==> config.mk <==
export PLATFORM = asap7
export DESIGN_NAME = nixie_scan_driver
export DESIGN_NICKNAME = d
export VERILOG_FILES = /design/src/rtl/nixie_scan_driver.sv
export SDC_FILE = /design/constraint.sdc
export NUM_CORES = 1
export LEC_CHECK = 0
export BUFFER_PORTS_ARGS = -buffer_cell BUFx2_ASAP7_75t_R
export CORE_MARGIN = 1
export CORE_UTILIZATION = 55
export CORNER = TC
export DETAILED_ROUTE_END_ITERATION = 16
export PLACE_DENSITY = 0.75
export SLEW_MARGIN = 20
export SYNTH_ARGS = -nofsm -noshare
export SYNTH_HDL_FRONTEND = slang
export SYNTH_SLANG_ARGS = --single-unit
==> constraint.sdc <==
# times in ps, capacitances in fF
create_clock -name clk -period 655 [get_ports clk]
set_input_delay 65.5 -clock clk [delete_from_list [all_inputs] [get_ports clk]]
set_output_delay 65.5 -clock clk [all_outputs]
set_load 5 [all_outputs]
==> src/rtl/nixie_scan_driver.sv <==
// Multiplexed nixie driver. It converts NUM_PAIRS binary fields (0..99) into BCD
// digit pairs and scans them one tube at a time onto a shared cathode bus.
// Each tube slot starts with an anti-ghost blanking gap, and the lit part of the
// slot is gated by a PWM duty setting. The driver also supports per-pair blanking,
// leading-zero suppression on the top pair, and a cathode anti-poisoning sweep.
// Internal slot/count position leads the registered outputs by one clock.
module nixie_scan_driver #(
   parameter int NUM_PAIRS      = 3,
   parameter int DWELL_CYCLES   = 100000,
   parameter int BLANK_CYCLES   = 2000,
   parameter int PWM_BITS       = 4,
   parameter int CP_STEP_FRAMES = 50,
   parameter int LZB_TOP        = 1
) (
   input  logic                   clk,
   input  logic                   rst,
   input  logic [7*NUM_PAIRS-1:0] pairValue,
   input  logic                   load,
   input  logic [PWM_BITS-1:0]    brightness,
   input  logic [NUM_PAIRS-1:0]   blankMask,
   input  logic                   cpStart,
   output logic [2*NUM_PAIRS-1:0] nixieEnable,
   output logic [3:0]             nixieDigit,
   output logic                   frameStart,
   output logic                   cpBusy
);

   localparam int NT        = 2 * NUM_PAIRS;
   localparam int PW        = 7 * NUM_PAIRS;
   localparam int ON_CYCLES = DWELL_CYCLES - BLANK_CYCLES;
   // Slice length; ON_CYCLES must be at least 2**PWM_BITS so each slice is >= 1 cycle.
   localparam int SL        = ON_CYCLES >> PWM_BITS;
   localparam int CW        = (DWELL_CYCLES > 1) ? $clog2(DWELL_CYCLES) : 1;
   localparam int TW        = (NT > 1) ? $clog2(NT) : 1;
   localparam int SW        = (SL > 1) ? $clog2(SL) : 1;
   localparam int FW        = (CP_STEP_FRAMES > 1) ? $clog2(CP_STEP_FRAMES) : 1;

   localparam logic [CW-1:0] CNT_LAST  = CW'(DWELL_CYCLES - 1);
   localparam logic [CW-1:0] BLANK_END = CW'(BLANK_CYCLES);
   localparam logic [TW-1:0] SLOT_LAST = TW'(NT - 1);
   localparam logic [SW-1:0] SUB_LAST  = SW'(SL - 1);
   localparam logic [FW-1:0] STEP_LAST = FW'(CP_STEP_FRAMES - 1);
   localparam logic [3:0]    DIGIT_OFF = 4'hF;

   typedef enum logic {ST_BLANK, ST_ON} slot_state_t;

   slot_state_t         state, state_next;
   logic [CW-1:0]       cnt, cnt_next;
   logic [TW-1:0]       slot;
   logic [SW-1:0]       slice_sub;
   logic [PWM_BITS:0]   slice_idx;
   logic [PWM_BITS-1:0] bri_q, bri_cur;
   logic [PW-1:0]       pend_q, disp_q, src;
   logic                cp_active, cp_active_n, cp_busy_n;
   logic [3:0]          cp_digit, cp_digit_n;
   logic [FW-1:0]       cp_frames, cp_frames_n;
   logic                slot_start, frame_tick, lit;
   logic [6:0]          pair_v;
   logic                pair_blank, pair_top;
   logic [3:0]          tens, ones, digit_new, digit_cur;
   logic [NT-1:0]       en_d;

   assign slot_start = (cnt == '0);
   assign frame_tick = slot_start && (slot == '0);
   assign cnt_next   = (cnt == CNT_LAST) ? '0 : cnt + 1'b1;

   // Slot position: cycle counter within the slot and tube index.
   always_ff @(posedge clk or posedge rst) begin
      if (rst) begin
         cnt  <= '0;
         slot <= '0;
      end else begin
         // NOTE: sequential state uses <= so every register samples pre-edge values.
         cnt <= cnt_next;
         if (cnt == CNT_LAST)
            slot <= (slot == SLOT_LAST) ? '0 : slot + 1'b1;
      end
   end

   // Slot FSM state register.
   always_ff @(posedge clk or posedge rst) begin
      if (rst) state <= ST_BLANK;
      else     state <= state_next;
   end

   // Slot FSM next state: the blanking gap covers the first BLANK_CYCLES counts.
   always_comb begin
      state_next = (cnt_next < BLANK_END) ? ST_BLANK : ST_ON;
   end

   // PWM slice tracker: slice index advances every SL cycles while ON, saturating past the top.
   always_ff @(posedge clk or posedge rst) begin
      if (rst) begin
         slice_sub <= '0;
         slice_idx <= '0;
      end else if (state == ST_ON && cnt != CNT_LAST) begin
         if (slice_sub == SUB_LAST) begin
            slice_sub <= '0;
            if (!slice_idx[PWM_BITS]) slice_idx <= slice_idx + 1'b1;
         end else begin
            slice_sub <= slice_sub + 1'b1;
         end
      end else begin
         slice_sub <= '0;
         slice_idx <= '0;
      end
   end

   // Sweep sequencing: arm on request, start/step/finish only on frame boundaries.
   always_comb begin
      // NOTE: every always_comb output gets a default first so no latch is inferred.
      cp_busy_n   = cpBusy;
      cp_active_n = cp_active;
      cp_digit_n  = cp_digit;
      cp_frames_n = cp_frames;
      if (frame_tick) begin
         if (cp_active) begin
            if (cp_frames == STEP_LAST) begin
               cp_frames_n = '0;
               if (cp_digit == 4'd9) begin
                  cp_active_n = 1'b0;
                  cp_busy_n   = 1'b0;
               end else begin
                  cp_digit_n = cp_digit + 4'd1;
               end
            end else begin
               cp_frames_n = cp_frames + 1'b1;
            end
         end else if (cpBusy) begin
            cp_active_n = 1'b1;
            cp_digit_n  = 4'd0;
            cp_frames_n = '0;
         end
      end
      if (cpStart && !cpBusy) cp_busy_n = 1'b1;
   end

   // Sweep registers.
   always_ff @(posedge clk or posedge rst) begin
      if (rst) begin
         cpBusy    <= 1'b0;
         cp_active <= 1'b0;
         cp_digit  <= 4'd0;
         cp_frames <= '0;
      end else begin
         cpBusy    <= cp_busy_n;
         cp_active <= cp_active_n;
         cp_digit  <= cp_digit_n;
         cp_frames <= cp_frames_n;
      end
   end

   // Pending capture and frame-synchronous display update (value 127 reads as blank).
   always_ff @(posedge clk or posedge rst) begin
      if (rst) begin
         // NOTE: these value registers are reset explicitly so the tubes start dark.
         pend_q <= '1;
         disp_q <= '1;
      end else begin
         if (load)       pend_q <= pairValue;
         if (frame_tick) disp_q <= pend_q;
      end
   end

   // Digit for the current tube; at the frame boundary read pending, which display takes now.
   always_comb begin
      src        = frame_tick ? pend_q : disp_q;
      pair_v     = 7'd127;
      pair_blank = 1'b0;
      pair_top   = 1'b0;
      for (int p = 0; p < NUM_PAIRS; p++) begin
         if (p == int'(slot >> 1)) begin
            pair_v     = src[p*7 +: 7];
            pair_blank = blankMask[p];
            pair_top   = (p == NUM_PAIRS - 1);
         end
      end
      tens      = 4'(pair_v / 7'd10);
      ones      = 4'(pair_v % 7'd10);
      digit_new = DIGIT_OFF;
      if (cp_active_n)
         digit_new = cp_digit_n;
      else if (pair_v > 7'd99 || pair_blank)
         digit_new = DIGIT_OFF;
      else if (slot[0])
         digit_new = (LZB_TOP != 0 && pair_top && tens == 4'd0) ? DIGIT_OFF : tens;
      else
         digit_new = ones;
   end

   // Slot FSM outputs: enable the slot's tube in ON slices up to the latched brightness.
   always_comb begin
      digit_cur = slot_start ? digit_new : nixieDigit;
      bri_cur   = slot_start ? (cp_active_n ? '1 : brightness) : bri_q;
      lit       = (state == ST_ON) && (slice_idx <= {1'b0, bri_cur}) &&
                  (digit_cur != DIGIT_OFF);
      en_d      = '0;
      for (int t = 0; t < NT; t++)
         en_d[t] = lit && (int'(slot) == t);
   end

   // Registered outputs plus the per-slot brightness latch.
   always_ff @(posedge clk or posedge rst) begin
      if (rst) begin
         nixieEnable <= '0;
         nixieDigit  <= DIGIT_OFF;
         frameStart  <= 1'b0;
         bri_q       <= '0;
      end else begin
         nixieEnable <= en_d;
         frameStart  <= frame_tick;
         if (slot_start) begin
            nixieDigit <= digit_new;
            bri_q      <= bri_cur;
         end
      end
   end

endmodule

==> out/results.txt, run 1 <==
Maximum achievable frequency = 1763 MHz
Crit-path max FO = 24
Io pins = 44
Final nets = 763
Share of Yosys cell area claimed by the top area cell type = 46.64%
Initial DRC count = 163
Most used routing layer = M2
Detailed Place HPWL = 1188 µm
Maxcap violations = 0
Post-layout minimum cycle time = 567.3 ps
Leak = 0.07116 µW
Bufs on Longest Clock Path = 2
Total GRT Usage = 9.263%
Synth unique cells = 39
Post-Synthesis Cells = 585
Clock Tree Root = BUFx4
RD Place Congestion = 0.5856
CTS clk-pin slew, worst paths = 32 ps
Relative slew slack = 32.22%
Peak supply drop = 1.100 mV
Via count = 5946
Drt total wl = 1568 µm
CTS sink cnt = 108
P per Cell Area = 2964 nW/µm²
Register area share after synthesis = 46.64%
Gr ovfl total = 0
Placed Cells = 812
Most common cell in the netlist = DFFASRHQNx1
Post-route clock period utilization = 86.62%
Reg2Reg Setup Slack = 88 ps
Synth area leaders = DFFASRHQNx1, AND3x1, NAND2x1, OA21x2, OR3x1
Final setup TNS = 0 ps
RSZ-0062 raised after global routing = no
Synth area leader = DFFASRHQNx1
Fill count = 790
Mapped cell area = 87.79 µm²
CP endpoint kind = flop
DRC viols = 0
Core Area = 156.3 µm²
Vias per cell = 7.181
First-pass GRT wire length = 2613 µm
M3 GRT Util = 18.52%
Port Buffers = 43
Post-CTS Hold Fix Bufs = 0
Post-CTS setup buffers = 0
Post-synth top flop = DFFASRHQNx1
Synth Register Bits = 108
Mean post-synth cell area = 0.1501 µm²
Status = completed
GR Util M4 = 2.494%
Final Max Slew Viols = 0
Drt pass-1 iters = 4
Most frequent cells after synthesis = DFFASRHQNx1, AND3x1, NAND2x1
Avg WL per Cell = 1.894 µm
Worst min path class = in2reg
Crit start category = flop
M2 Use GR = 22.02%
Worst Path Arrival = 631 ps
Clock skew = 5.613 ps
Largest net degree at the start of global routing = 60
Number of global-route vias before repair = 5556
Share of cells above drive strength 1 = 28.26%
Area delta synth->final = 12.99%
Layout Cells excl Fill = 828
Die area = 214.1 µm²
Critical Path RT = 719 ps
Antenna Nets Post-Route = 0
Rows = 46
CTS Buf Count = 9
Synth warnings = 1
Depth of the CTS H-tree = 3
Synth async-reset ratio = 100.0%
CTS tree = built
Die Wd = 14.63 µm
Die H = 14.63 µm
Inserted Diodes = 0
Crit Path Category = reg2reg
Final Hold Vio Count = 0
Clock Latency Late Sink = 69 ps
Worst Tran Pin Value = 216.9 ps
Starting Density = 56.18%
Post-CTS Resized = 0
Setup violations, final = 0
==> sequential cells by signal (all words and copies together), names as in the netlist, 3 cells and up <==
register / cells
cp_digit: 4
pend_q: 21
slot: 3
disp_q: 21
nixieEnable: 6
nixieDigit: 4
cnt: 17
slice_idx: 5
cp_frames: 6
bri_q: 4
slice_sub: 13
==> where the power goes <==
| part | switching [µW] | internal, µW |
|---|---|---|
| combinational | 23.5 | 17.0 |
| sequential | 4.74 | 141 |
| clock | 63.0 | 44.9 |
| total | 91.2 | 203 |
==> layer usage <==
metal	vias up	wire length, µm	share of wire, %
M7	-	0	0
M6	0	2	0.13
M5	2	30	1.9
M4	26	159	10
M3	350	785	50
M2	3340	590	38
M1	2228	-	-
==> kinds of logic after synthesis <==
kind of cell    after synthesis  synth area share (%)
simple gates                247                 25.93
compound gates              136                 18.34
flops                       108                 46.64
buf+inv                      65                 4.169
xor+xnor                     21                 3.837
fa+ha+maj                     7                 1.046
other cells                   1               0.04983
==> worst max-delay path: stages (launching register included) <==
cell         delay [ps]
DFFASRHQNx1          79
AND4x2               49
AND3x2               66
AND3x1               37
OA21x2               25
NOR2x1               45
MAJx2                48
AO21x1               31
OR3x1                35
AO221x1              37
AO211x2              26
OR4x1                52
AND4x2               28
==> path summary, 6_finish.rpt <==
check                                            to            startpoint  cells after the start
setup reg to reg           nixieEnable[2]$_DFF_PP0_      cnt[5]$_DFF_PP0_                     12
hold reg to reg                bri_q[2]$_DFFE_PP0P_  bri_q[2]$_DFFE_PP0P_                      1
min in group asynchronous   slice_sub[12]$_DFF_PP0_                   rst                      2
setup / recovery           nixieEnable[2]$_DFF_PP0_      cnt[5]$_DFF_PP0_                     12
hold / removal               pend_q[19]$_DFFE_PP1P_         pairValue[19]                      2
max in group asynchronous     pend_q[9]$_DFFE_PP1P_                   rst                      3
==> per-stage QoR <==
stage	util (%)	area [µm²]	hold WS, ps	total power (µW)	setup slack, ps
2_1_floorplan	-	92.47	54.44	183.4	100.3
4_1_cts	63.47	99.19	13.63	294.9	92.87
5_1_grt	63.47	99.19	8.449	303.5	72.86
3_5_place_dp	62.20	97.20	56.55	190.4	97.22
6_report	63.47	99.19	13.15	294.0	87.65
3_3_place_gp	62.20	97.20	56.31	189.7	106.8
==> area by class of cell <==
class	count	area, µm²	area share [%]
Clock buffer	14	1.589	1.602
Timing Repair Buffer	51	3.835	3.866
Inverter	42	1.881	1.896
Sequential cell	108	40.94	41.28
Tie cell	108	4.724	4.763
Multi-Input combinational cell	411	43.14	43.50
Tap cell	92	2.683	2.705
Clock inverter	2	0.3937	0.3969
==> cell usage in the layout (no fill, tap or decap), drive strengths merged <==
cell type and instances:
AND2 27, AND3 60, AND4 14, AO21 26, AO211 2, AO22 4, AO221 2, AO31 4
AO32 2, AOI21 21, AOI211 3, AOI22 4, BUF 65, CKINVDC 1, DFFASRHQN 108, INV 43
MAJ 7, NAND2 54, NAND3 4, NOR2 13, NOR3 1, OA21 39, OA211 7, OA22 1
OA31 4, OAI21 17, OR2 17, OR3 38, OR4 15, OR5 4, TIEHI 108, XNOR2 8
XOR2 13
Note: power is estimated with default switching activity, not from simulation.
==> inputs of run 2 (changes only) <==
--- a/config.mk
+++ b/config.mk
@@ -7,10 +7,9 @@
 export LEC_CHECK = 0
 export BUFFER_PORTS_ARGS = -buffer_cell BUFx2_ASAP7_75t_R
 export CORE_MARGIN = 1
-export CORE_UTILIZATION = 55
+export CORE_UTILIZATION = 32
 export CORNER = TC
 export DETAILED_ROUTE_END_ITERATION = 16
-export PLACE_DENSITY = 0.75
 export SLEW_MARGIN = 20
 export SYNTH_ARGS = -nofsm -noshare
 export SYNTH_HDL_FRONTEND = slang
==> run 2 against run 1 <==
  * Clock skew is 0.39 ps higher
  * First-iteration DRC count decreased by 53%
  * Die area rose by 61%
  * Sequential power barely moved
  * Sequential cell count is the same
  * Core utilization shrank 27 points
  * Critical path type unchanged
  * Highest routed layer is now M5
==> out/results.txt, run 2 (synthesis results as in run 1) <==
Detailed Place HPWL = 1218 µm (was 1188 µm)
Status = completed (unchanged)
Post-layout minimum cycle time = 567.2 ps (was 567.3 ps)
Commonest cells after routing, fill and taps aside = DFFASRHQNx1, TIEHIx1, AND3x1, NAND2x1, BUFx2 (unchanged)
M2 Use GR = 14.73% (was 22.02%)
Worst min path class = in2reg (unchanged)
Via count = 5688 (was 5946)
Io pins = 44 (unchanged)
Leak = 0.07076 µW (was 0.07116 µW)
Relative slew slack = 40.51% (was 32.22%)
Layout Cells excl Fill = 857 (was 828)
Core Area = 272.2 µm² (was 156.3 µm²)
Crit-path max FO = 24 (unchanged)
Largest net degree at the start of global routing = 76 (was 60)
GR Util M4 = 1.784% (was 2.494%)
Hold Slack = 12.07 ps (was 13.15 ps)
WHS Path Cells = 2 (unchanged)
Starting Density = 32.26% (was 56.18%)
RSZ-0062 raised after global routing = no (unchanged)
Die area = 344.5 µm² (was 214.1 µm²)
Final Max Slew Viols = 0 (unchanged)
Die H = 18.56 µm (was 14.63 µm)
Port Buffers = 43 (unchanged)
Final nets = 762 (was 763)
Biggest registers after layout = disp_q (21), pend_q (21), cnt (17) (unchanged)
Post-CTS setup buffers = 0 (unchanged)
Initial DRC count = 76 (was 163)
CTS Buf Count = 9 (unchanged)
Reg2reg path depth = 12 (unchanged)
Placed Cells = 841 (was 812)
Drt pass-1 iters = 3 (was 4)
Final Hold Vio Count = 0 (unchanged)
Post-route clock period utilization = 86.59% (was 86.62%)
Depth of the CTS H-tree = 3 (unchanged)
CTS clk-pin slew, worst paths = 33 ps (was 32 ps)
Vias per cell = 6.637 (was 7.181)
Total GRT Usage = 5.833% (was 9.263%)
Die Wd = 18.56 µm (was 14.63 µm)
First-pass GRT wire length = 2641 µm (was 2613 µm)
Post-CTS Hold Fix Bufs = 0 (unchanged)
P per Cell Area = 2849 nW/µm² (was 2964 nW/µm²)
Peak supply drop = 1.220 mV (was 1.100 mV)
Worst Tran Pin Value = 190.4 ps (was 216.9 ps)
Drt total wl = 1620 µm (was 1568 µm)
Avg WL per Cell = 1.890 µm (was 1.894 µm)
Gr ovfl total = 0 (unchanged)
Final setup TNS = 0 ps (unchanged)
Worst Path Arrival = 632 ps (was 631 ps)
Critical Path RT = 720 ps (was 719 ps)
M3 GRT Util = 11.04% (was 18.52%)
DRC viols = 0 (unchanged)
Clock Latency Late Sink = 69 ps (about the same)
Post-CTS Resized = 0 (unchanged)
RD Place Congestion = 0.5421 (was 0.5856)
Crit Path Category = reg2reg (unchanged)
Clock skew = 5.999 ps (was 5.613 ps)
Inserted Diodes = 0 (unchanged)
CTS tree = built (unchanged)
Clock Tree Root = BUFx4 (unchanged)
Number of global-route vias before repair = 5251 (was 5556)
Area delta synth->final = 13.42% (was 12.99%)
Most used routing layer = M2 (unchanged)
Crit start category = flop (unchanged)
Maximum achievable frequency = 1763 MHz (about the same)
Share of cells above drive strength 1 = 28.16% (was 28.26%)
CP endpoint kind = flop (unchanged)
CTS sink cnt = 108 (unchanged)
Maxcap violations = 0 (unchanged)
Bufs on Longest Clock Path = 2 (unchanged)
Rows = 61 (was 46)
Setup violations, final = 0 (unchanged)
Antenna Nets Post-Route = 0 (unchanged)
[run 2: path summary, 6_finish.rpt]
path,to,slack (ps),startpoint
setup / recovery,nixieEnable[2]$_DFF_PP0_,88,cnt[5]$_DFF_PP0_
max in group asynchronous,nixieDigit[0]$_DFF_PP1_,460,rst
hold reg to reg,bri_q[3]$_DFFE_PP0P_,55,bri_q[3]$_DFFE_PP0P_
hold / removal,pend_q[13]$_DFFE_PP1P_,12,pairValue[13]
setup reg to reg,nixieEnable[2]$_DFF_PP0_,88,cnt[5]$_DFF_PP0_
min in group asynchronous,pend_q[15]$_DFFE_PP1P_,40,rst
[run 2: stage by stage]
step	util, %	worst slack, ps	power, µW	cell area [µm²]
after floorplan	-	100.3	183.4	92.47
after global placement	36.03	98.43	190.3	98.05
after detailed placement	36.03	94.91	190.5	98.05
after CTS	36.59	91.85	287.0	99.57
after global routing	36.59	70.12	294.6	99.57
final	36.59	87.83	283.7	99.57
[run 2: cell type report]
class,instances,area [µm²]
Inverter,42,1.881
Fill cell,1296,172.6
Tap cell,122,3.558
Timing Repair Buffer,50,3.805
Sequential cell,108,40.94
Clock inverter,5,0.4520
Clock buffer,11,1.064
Multi-Input combinational cell,411,43.14
Tie cell,108,4.724
[run 2: metal layers]
| layer | routed length (µm) | share of wire (%) | vias up |
|---|---|---|---|
| M1 | - | - | 2226 |
| M2 | 733 | 45 | 3253 |
| M3 | 763 | 47 | 189 |
| M4 | 100 | 6.2 | 20 |
| M5 | 23 | 1.4 | 0 |
| M6 | 0 | 0 | 0 |
| M7 | 0 | 0 | - |
[run 2: power by group]
part	leakage (µW)	switching (µW)	internal, µW	total (µW)
registers	0.0180	4.75	141	145
clock network	0.00175	66.0	32.0	98.1
logic	0.0510	23.2	17.0	40.2
total	0.0708	94.0	190	284
[run 2: worst max-delay path, cell delays in order, from the launching register on]
cell         delay, ps
DFFASRHQNx1         80
AND4x2              49
AND3x2              64
AND3x1              37
OA21x2              26
NOR2x1              45
MAJx2               48
AO21x1              30
OR3x1               35
AO221x1             37
AO211x2             26
OR4x1               52
AND4x2              27
